==> config.mk <==
export PLATFORM = ihp-sg13g2
export DESIGN_NAME = one_hot_scanner
export DESIGN_NICKNAME = d
export VERILOG_FILES = /design/src/rtl/one_hot_scanner_pkg.sv /design/src/rtl/one_hot_scanner_one_hot_to_binary.sv /design/src/rtl/one_hot_scanner.sv
export SDC_FILE = /design/constraint.sdc
export NUM_CORES = 1
export LEC_CHECK = 0
export BUFFER_PORTS_ARGS = -buffer_cell sg13g2_buf_2
export CAP_MARGIN = 25
export CORE_AREA = 20 20 83 86
export DETAILED_ROUTE_END_ITERATION = 8
export DIE_AREA = 0 0 103 106
export HOLD_SLACK_MARGIN = 0.15
export PLACE_DENSITY = 0.68
export SLEW_MARGIN = 25
export SYNTH_ARGS = -nofsm -noshare
export SYNTH_HDL_FRONTEND = slang
export SYNTH_HIERARCHICAL = 1
export SYNTH_SLANG_ARGS = --single-unit
==> constraint.sdc <==
create_clock -name clk_i -period 2 [get_ports clk_i]
set_input_delay 0.4 -clock clk_i [delete_from_list [all_inputs] [get_ports clk_i]]
set_output_delay 0.4 -clock clk_i [all_outputs]
set_load 0.01 [all_outputs]
==> src/rtl/one_hot_scanner_pkg.sv <==
`default_nettype none
// ============================================================================
// Module      : one_hot_scanner_pkg
// Description : Shared state encodings and index-width derivation for the
//               one-hot scanner and its binary encoder.
// Revision    : 1.0 - initial release
// ============================================================================
package one_hot_scanner_pkg;

  // Scanner state encodings, one bit is enough for two states
  localparam logic [0:0] STATE_IDLE = 1'b0;
  localparam logic [0:0] STATE_SCAN = 1'b1;

  typedef enum logic [0:0] {
    IDLE = STATE_IDLE,
    SCAN = STATE_SCAN
  } state_e;

  // Width of a binary index able to address every bit of a word
  function automatic int index_width(input int word_width);
    return (word_width > 1) ? $clog2(word_width) : 1;
  endfunction

endpackage : one_hot_scanner_pkg
`default_nettype wire

==> src/rtl/one_hot_scanner_one_hot_to_binary.sv <==
`default_nettype none
// ============================================================================
// Module      : one_hot_to_binary
// Description : Combinational one-hot to binary encoder. Each index bit is
//               the OR of all one-hot positions whose position number has
//               that bit set. Output is 0 for an all-zero input.
// Revision    : 1.0 - initial release
// ============================================================================
module one_hot_to_binary #(
  parameter int WORD_WIDTH  = 8,
  parameter int INDEX_WIDTH = 3
) (
  input  logic [WORD_WIDTH-1:0]  onehot_i,
  output logic [INDEX_WIDTH-1:0] index_o
);

  for (genvar b = 0; b < INDEX_WIDTH; b++) begin : g_index_bit
    logic w_or;

    // OR together every one-hot position whose binary position has bit b set
    always_comb begin
      w_or = 1'b0;
      for (int i = 0; i < WORD_WIDTH; i++) begin
        if (((i >> b) & 1) == 1) begin
          w_or = w_or | onehot_i[i];
        end
      end
    end

    assign index_o[b] = w_or;
  end : g_index_bit

endmodule : one_hot_to_binary
`default_nettype wire

==> src/rtl/one_hot_scanner.sv <==
`default_nettype none
// ============================================================================
// Module      : one_hot_scanner
// Description : Accepts a bitvector and emits its set bits one at a time as
//               one-hot words, least-significant first, with binary index
//               and a last flag. All outputs decode from registered state.
// Revision    : 1.0 - initial release
// ============================================================================
module one_hot_scanner
  import one_hot_scanner_pkg::*;
#(
  parameter int   WORD_WIDTH  = 8,
  localparam int  INDEX_WIDTH = index_width(WORD_WIDTH)
) (
  input  logic                   clk_i,
  input  logic                   rst_ni,
  input  logic                   load_valid_i,
  output logic                   load_ready_o,
  input  logic [WORD_WIDTH-1:0]  bitvector_i,
  output logic                   empty_o,
  output logic                   out_valid_o,
  input  logic                   out_ready_i,
  output logic [WORD_WIDTH-1:0]  onehot_o,
  output logic [INDEX_WIDTH-1:0] index_o,
  output logic                   last_o
);

  state_e                  state_q, state_d;
  logic [WORD_WIDTH-1:0]   pending_q, pending_d;
  logic                    empty_q, empty_d;

  logic [WORD_WIDTH-1:0]   w_onehot;
  logic [WORD_WIDTH-1:0]   w_remaining;
  logic [INDEX_WIDTH-1:0]  w_index;
  logic                    w_last;
  logic                    w_scanning;
  logic                    w_handshake;

  // Lowest set bit isolate; the wrap of the two's complement is intended and
  // pending is never zero while scanning, so the result is always one-hot
  assign w_onehot    = pending_q & (~pending_q + WORD_WIDTH'(1));
  assign w_remaining = pending_q & ~w_onehot;
  assign w_last      = (w_remaining == '0);
  assign w_scanning  = (state_q == SCAN);
  assign w_handshake = w_scanning & out_ready_i;

  one_hot_to_binary #(
    .WORD_WIDTH  (WORD_WIDTH),
    .INDEX_WIDTH (INDEX_WIDTH)
  ) u_encoder (
    .onehot_i (w_onehot),
    .index_o  (w_index)
  );

  // Next-state: accept in IDLE, retire one bit per handshake in SCAN
  always_comb begin
    state_d   = state_q;
    pending_d = pending_q;
    empty_d   = 1'b0;
    case (state_q)
      IDLE: begin
        if (load_valid_i) begin
          if (bitvector_i != '0) begin
            pending_d = bitvector_i;
            state_d   = SCAN;
          end else begin
            empty_d = 1'b1;
          end
        end
      end
      SCAN: begin
        if (w_handshake) begin
          pending_d = w_remaining;
          if (w_last) begin
            state_d = IDLE;
          end
        end
      end
      default: begin
        state_d   = IDLE;
        pending_d = '0;
      end
    endcase
  end

  // State, pending set and empty pulse registers with asynchronous reset
  always_ff @(posedge clk_i or negedge rst_ni) begin
    if (!rst_ni) begin
      state_q   <= IDLE;
      pending_q <= '0;
      empty_q   <= 1'b0;
    end else begin
      state_q   <= state_d;
      pending_q <= pending_d;
      empty_q   <= empty_d;
    end
  end

  // Outputs are forced to zero outside SCAN so nothing stale leaks out
  assign load_ready_o = (state_q == IDLE);
  assign out_valid_o  = w_scanning;
  assign empty_o      = empty_q;
  assign onehot_o     = w_scanning ? w_onehot : '0;
  assign index_o      = w_scanning ? w_index  : '0;
  assign last_o       = w_scanning & w_last;

endmodule : one_hot_scanner
`default_nettype wire

==> metrics.csv, run 1 <==
metric;value;unit
status;completed;
syn_area;0.00130;mm²
coreArea;0.00377;mm²
num_tap_cells;0;
clk_pin_slew_worst_paths;50;ps
wl_metal2;1280;µm
clk-insertion-delay-late;150;ps
dieArea;0.0109;mm²
grt_use_metal2;0.0818;
crit_buf_inv;1;
min_period;1700;ps
pin_count;27;
rsz0062_at_grt;false;
clockBufferDepth;2;
fp-row-count;16;
ff2ff_path_depth;6;
cts_sinks;10;
dp_hpwl;2420;µm
wl_per_cell;22.6;µm
syn_nets;107;
drive_above_1_share;0.298;
fill_cells;251;
metal4_usage;0;
ys_ff_latch;10;
grt_use_total;0.0376;
synth_ff_type;dfrbpq_1;
tightest_slew;234;ps
maxCapViolCount;0;
cp-end-kind;primary output;
cp_common_cell;and2_1;
cpPeakStageDelay;290;ps
holdBufCountCts;0;
wl;2800;µm
initial_utilization;0.345;
crit_path_cell_trace;or4_2 > nor4_2 > and2_1 > or4_1 > and2_1 > buf_2;
place_ws;471;ps
layout_setup_ws;297;ps
critPathTopFamily;simple AND/OR/NAND/NOR gates;
cp.required;1600;ps
final_antenna_net_count;0;
ys_seq_area_frac;0.377;
synthTopCellsByArea;dfrbpq_1, and2_1, o21ai_1, nor4_1, nor4_2;
criticalPathCategory;reg2out;
slew_headroom;0.907;
drtPass1Iterations;4;
drv_fanout;0;
cts_tree;done;
antenna_found_initial;0;
avgSynthCellArea;13.7;µm²
cp_slowest_cell;or4_2;
vias_per_cell;5.85;
peakVddDrop;5.74;mV
grt_pass1_wl;4570;µm
power_density;681;mW/mm²
skew;0.221;ps
route.detailed.drc;0;
num_vias;726;
diodes;0;
grt.busiest_layer;Metal2;
start_kind;flip-flop;
use_metal3;0.0698;
yosys.area.top_type;dfrbpq_1;
critPathMaxFanout;8;
crit_arrival;1300;ps
synth.distinct_cells;20;
cts_setup_buffers;0;
crit_cells;6;
die_height;106;µm
first_iter_violations;28;
htreeDepth;1;
finalHoldViolations;0;
area_growth;19.7;%
setup_viol;0;
port_buffers;26;
grt_max_degree;9;
fmax;587;MHz
yosysWarnings;4;
ctsResizeCount;0;
synth_cells;95;
final.setup.tns;0;ps
timing.final.crit_share;0.851;
hold_depth;2;
routed-wl-metal4;15;µm
cts_buffers;3;
grt_pass1_vias;796;
chipWidth;103;µm
static-leakage-power;145;nW
overflow;0;
cts_root_buf;buf_2;
synth_top_area_share;0.377;
gp_congestion;0.561;
route.metal3.wl;1500;µm
drv_slew;0;
num-nets-final;138;
hp-class;reg2reg;
[final timing paths]
kind / from / end / slack (ps)
min in group asynchronous: rst_ni / pending_q[2] / 460
setup / recovery: pending_q[0] / index_o[2] / 300
hold reg to reg: pending_q[5] / pending_q[5] / 350
setup reg to reg: out_valid_o / pending_q[3] / 870
hold / removal: pending_q[5] / pending_q[5] / 350
max in group asynchronous: rst_ni / pending_q[5] / 1310
[placed cells by master (no fill, tap or decap)]
cell and count:
buf_2 29, and2_1 17, o21ai_1 16, inv_1 11
dfrbpq_1 10, nor2_1 8, nor4_1 6, buf_1 5
a21oi_1 4, nor4_2 3, nor2b_1 3, or4_1 3
a21oi_2 2, or4_2 1, nor3_1 1, or2_1 1
or2_2 1, nand2b_2 1, and3_1 1, a22oi_1 1
[final cells by class]
class,instances,area (µm²),share of cell area
flip-flops and latches,10,490,0.315
inverters,11,59.9,0.0385
clock buffers,3,27.2,0.0175
multi-input cells,69,708,0.455
repair buffers,31,272,0.175
[registers in the layout (all words and copies together) (netlist names)]
register and count:
empty_o 1, out_valid_o 1, pending_q 8
[tightest hold or removal path: stages (launching register included)]
cell and delay, ps:
dfrbpq_1 220, o21ai_1 60, o21ai_1 40
[synthesized netlist by cell type, types with 2 or more instances]
| cell | count |
|---|---|
| dfrbpq_1 | 10 |
| inv_1 | 11 |
| o21ai_1 | 16 |
| nor2_1 | 8 |
| a21oi_1 | 4 |
| a21oi_2 | 2 |
| nor4_2 | 3 |
| or4_1 | 3 |
| nor2b_1 | 3 |
| buf_1 | 4 |
| nor4_1 | 6 |
| and2_1 | 17 |
[per-layer routing]
layer,vias to the layer above,part of all wire
Metal5,-,0
Metal4,0,0.0054
Metal3,4,0.54
Metal2,332,0.46
Metal1,390,-
[report_power, final]
group | internal [mW] | switching, mW
Sequential | 0.385 | 0.0722
Combinational | 0.254 | 0.281
Clock | 0.0298 | 0.0376
Total | 0.669 | 0.390
[metrics by stage]
stage               hold WS [ps]  total power [mW]  utilization  instance area, µm²  cells
floorplan                    297             0.836            -                1300     95
global placement             334             0.995        0.405                1530    121
detailed placement           331              1.00        0.405                1530    121
CTS                          346              1.07        0.413                1560    124
global route                 372              1.15        0.413                1560    124
finish                       349              1.06        0.413                1560    124
[cell families (layout without fill, tap and decap cells)]
family          Yosys count  after routing  share of synthesized area
buf+inv                  16             45                     0.0795
flops                    10             10                      0.377
simple gates             46             46                      0.374
compound gates           23             23                      0.170
Power figures use the tool's default switching activity.
==> run 2, diff against run 1 <==
--- a/config.mk
+++ b/config.mk
@@ -12,6 +12,8 @@
 export DIE_AREA = 0 0 103 106
 export HOLD_SLACK_MARGIN = 0.15
 export PLACE_DENSITY = 0.68
+export RECOVER_POWER = 100
+export REMOVE_ABC_BUFFERS = 1
 export SLEW_MARGIN = 25
 export SYNTH_ARGS = -nofsm -noshare
 export SYNTH_HDL_FRONTEND = slang
==> run 2 against run 1 <==
Compared with the run above:
- routed wire length up 7.5%
- final cell count unchanged
- register-to-register slack got worse by 160 ps
- critical path depth unchanged
- die area is the same
- highest routed layer unchanged
==> metrics.csv, run 2 (synthesis gave the netlist of run 1 again) <==
metric;value;unit
cts_tree;done;
ff2ff_path_depth;6;
num_vias;766;
top_register;pending_q;
crit_cells;6;
cp_common_cell;and2_1;
maxCapViolCount;0;
cts_root_buf;buf_2;
netSwitchingFraction;0.382;
dp_hpwl;2500;µm
drv_slew;0;
largest_reg_flops;8;
fin_util;0.395;
chipWidth;103;µm
htreeDepth;1;
hold_depth;2;
diodes;0;
grt_max_degree;9;
pin_count;27;
final_antenna_net_count;0;
p_sw;0.392;mW
wl_per_cell;24.3;µm
tightest_slew;382;ps
sequentialPowerShare;0.446;
route.detailed.drc;0;
initial_utilization;0.345;
first_iter_violations;61;
grt_use_total;0.0397;
antenna_found_initial;0;
holdBufCountCts;0;
cts_buffers;3;
slew_headroom;0.847;
dieArea;0.0109;mm²
critPathMaxFanout;8;
static-leakage-power;145;nW
port_buffers;26;
layout_common_cells;buf_1, and2_1, o21ai_1;
overflow;0;
hp-class;reg2reg;
status;completed;
die_height;106;µm
num-nets-final;138;
rsz0062_at_grt;false;
crit_path_cell_trace;or4_2 > nor4_1 > and2_1 > or4_1 > and2_1 > buf_1;
ctsResizeCount;0;
drv_fanout;0;
wl;3010;µm
area_growth;14.6;%
clk_pin_slew_worst_paths;50;ps
fmax;570;MHz
min_period;1750;ps
start_kind;flip-flop;
skew;3.32;ps
clockBufferDepth;2;
cp-end-kind;primary output;
criticalPathCategory;reg2out;
fp-row-count;16;
power_frac_comb;0.488;
finalHoldViolations;0;
crit_buf_inv;1;
drive_above_1_share;0.145;
timing.final.crit_share;0.877;
vias_per_cell;6.18;
peakVddDrop;6.59;mV
crit_arrival;1350;ps
layout_commonest_cell;buf_1;
cts_setup_buffers;0;
final.setup.tns;0;ps
cp_slowest_cell;or4_2;
power_density;689;mW/mm²
p_clk_frac;0.066;
coreArea;0.00377;mm²
p_int;0.635;mW
cts_sinks;10;
gp_congestion;0.588;
drtPass1Iterations;4;
num_tap_cells;0;
cp.required;1600;ps
grt_pass1_wl;4780;µm
grt_pass1_vias;795;
clk-insertion-delay-late;160;ps
cpPeakStageDelay;280;ps
critPathTopFamily;simple AND/OR/NAND/NOR gates;
setup_viol;0;
==> run 2: power by group through the flow <==
stage          sequential (mW)  combinational [mW]  clock, mW
3_3_place_gp             0.458               0.540          0
2_1_floorplan            0.464               0.339          0
4_1_cts                  0.460               0.547     0.0702
6_report                 0.458               0.501     0.0683
3_5_place_dp             0.465               0.545          0
5_1_grt                  0.466               0.567     0.0779
==> run 2: cell type report <==
class | count | area (µm²)
inverter | 11 | 59.9
sequential | 10 | 490
timing repair buffer | 31 | 245
fill | 268 | 2280
multi-input combinational | 69 | 670
clock buffer | 3 | 27.2
==> run 2: metrics by stage <==
step	hold slack, ps	setup WS [ps]	total power, mW	cell area (µm²)	std cells
3_5_place_dp	297	490	1.01	1530	121
5_1_grt	342	140	1.11	1490	124
4_1_cts	313	305	1.08	1560	124
3_3_place_gp	290	535	0.999	1530	121
2_1_floorplan	297	643	0.803	1260	90
6_report	311	247	1.03	1490	124
==> run 2: routing by layer <==
layer | routed length [µm] | track usage
Metal2 | 1370 | 0.0906
Metal3 | 1610 | 0.0708
Metal4 | 22 | 0
Metal5 | 0 | 0
==> run 2: worst paths after layout <==
kind / from / to / slack [ps]
max: pending_q[0] / index_o[0] / 250
min: pending_q[2] / pending_q[2] / 310
max reg2reg: out_valid_o / pending_q[7] / 710
min reg2reg: pending_q[2] / pending_q[2] / 310
max in group asynchronous: rst_ni / pending_q[0] / 1250
min in group asynchronous: rst_ni / pending_q[1] / 500
==> run 2: worst register-to-register path: stages, from the launching register on <==
cell      delay, ps
dfrbpq_1        250
buf_1           140
nand2b_2        170
a21oi_1          70
a21oi_1         330
o21ai_1         150
o21ai_1          60
==> run 3, diff against run 2 <==
--- a/config.mk
+++ b/config.mk
@@ -8,6 +8,7 @@
 export BUFFER_PORTS_ARGS = -buffer_cell sg13g2_buf_2
 export CAP_MARGIN = 25
 export CORE_AREA = 20 20 83 86
+export CTS_BUF_LIST = sg13g2_buf_8
 export DETAILED_ROUTE_END_ITERATION = 8
 export DIE_AREA = 0 0 103 106
 export HOLD_SLACK_MARGIN = 0.15
==> run 3 against run 2 <==
Compared with the run above:
- setup slack improved by 44 ps
- first-iteration DRC count decreased by 30%
- global-route usage unchanged
- critical path depth unchanged
- die area unchanged
- critical path type unchanged
- largest cell class unchanged
==> metrics.csv, run 3 (synthesis gave the netlist of run 1 again) <==
metric;value;unit
diodes;0;
status;completed;
place_ws;490;ps
overflow;0;
r2r_slack;720;ps
fin_util;0.407;
criticalPathCategory;reg2out;
gp_congestion;0.588;
clk-insertion-delay-late;120;ps
drv_slew;0;
fill_cells;265;
total_power;1.12;mW
drv_fanout;0;
area_growth;18.0;%
grt_max_degree;9;
start_kind;flip-flop;
fmax;585;MHz
route.detailed.drc;0;
final.setup.tns;0;ps
stdcell_count;124;
fp-row-count;16;
initial_utilization;0.345;
static-leakage-power;144;nW
clockBufferDepth;2;
maxCapViolCount;0;
crit_arrival;1310;ps
vias_per_cell;6.19;
rsz0062_at_grt;false;
cts_sinks;10;
hp-class;reg2reg;
antenna_found_initial;0;
multi_input_area;670;µm²
dieArea;0.0109;mm²
cts_buffers;3;
cts_root_buf;buf_8;
cts_setup_buffers;0;
tightest_slew;384;ps
cp-end-kind;primary output;
slew_headroom;0.847;
grt_pass1_wl;4770;µm
ctsResizeCount;0;
critPathMaxFanout;8;
num-nets-final;138;
final_antenna_net_count;0;
clk_pin_slew_worst_paths;20;ps
top_register;pending_q;
num_vias;767;
first_iter_violations;43;
port_buffers;26;
min_period;1710;ps
num_tap_cells;0;
drive_above_1_share;0.145;
die_height;106;µm
chipWidth;103;µm
layout_common_cells;buf_1, and2_1, o21ai_1;
coreArea;0.00377;mm²
pin_count;27;
setup_viol;0;
cp.required;1600;ps
cts_tree;done;
timing.final.crit_share;0.855;
finalHoldViolations;0;
skew;0.493;ps
layout_setup_ws;290;ps
largest_reg_flops;8;
dp_hpwl;2500;µm
drtPass1Iterations;4;
grt_use_total;0.0397;
regArea;490;µm²
peakVddDrop;8.32;mV
grt_pass1_vias;791;
wl_per_cell;24.0;µm
htreeDepth;1;
wl;2970;µm
power_density;727;mW/mm²
layout_commonest_cell;buf_1;
holdBufCountCts;0;
place_inst;121;
==> run 3: cell types whose count changed in the layout (fill, tap and decap cells not counted) <==
cell | before | now
buf_8 | 0 | 3
buf_2 | 14 | 11
==> run 3: power breakdown <==
part           internal [mW]  switching [mW]
clock                  0.110          0.0462
combinational          0.221           0.280
sequential             0.387          0.0718
total                  0.718           0.398
==> run 3: per-stage QoR <==
step / hold slack (ps) / area, µm²
2_1_floorplan: 297 / 1260
5_1_grt: 332 / 1530
3_3_place_gp: 290 / 1530
4_1_cts: 304 / 1600
3_5_place_dp: 297 / 1530
6_report: 305 / 1530
==> run 3: area by class of cell <==
cell class,count,share of cell area
Multi-Input combinational cell,69,0.436
Sequential cell,10,0.319
Timing Repair Buffer,31,0.160
Clock buffer,3,0.0461
Inverter,11,0.0390
==> run 3: per-layer routing <==
layer | global-route usage | wire [µm]
Metal3 | 0.0704 | 1600
Metal2 | 0.0910 | 1300
Metal4 | 0 | 74
Metal5 | 0 | 0
==> run 3: worst max-delay path, cell delays in order (launching register included) <==
cell and delay (ps):
dfrbpq_1 230, or4_2 280, nor4_1 210, and2_1 180, or4_1 110, and2_1 80, buf_1 90
==> run 3: worst paths after layout <==
path | from | to | cells after the start
worst max-delay path | pending_q[0] | index_o[0] | 6
worst min-delay path | pending_q[2] | pending_q[2] | 2
worst max register to register | out_valid_o | pending_q[7] | 6
worst min register to register | pending_q[2] | pending_q[2] | 2
max in group asynchronous | rst_ni | pending_q[3] | 2
min in group asynchronous | rst_ni | pending_q[1] | 1
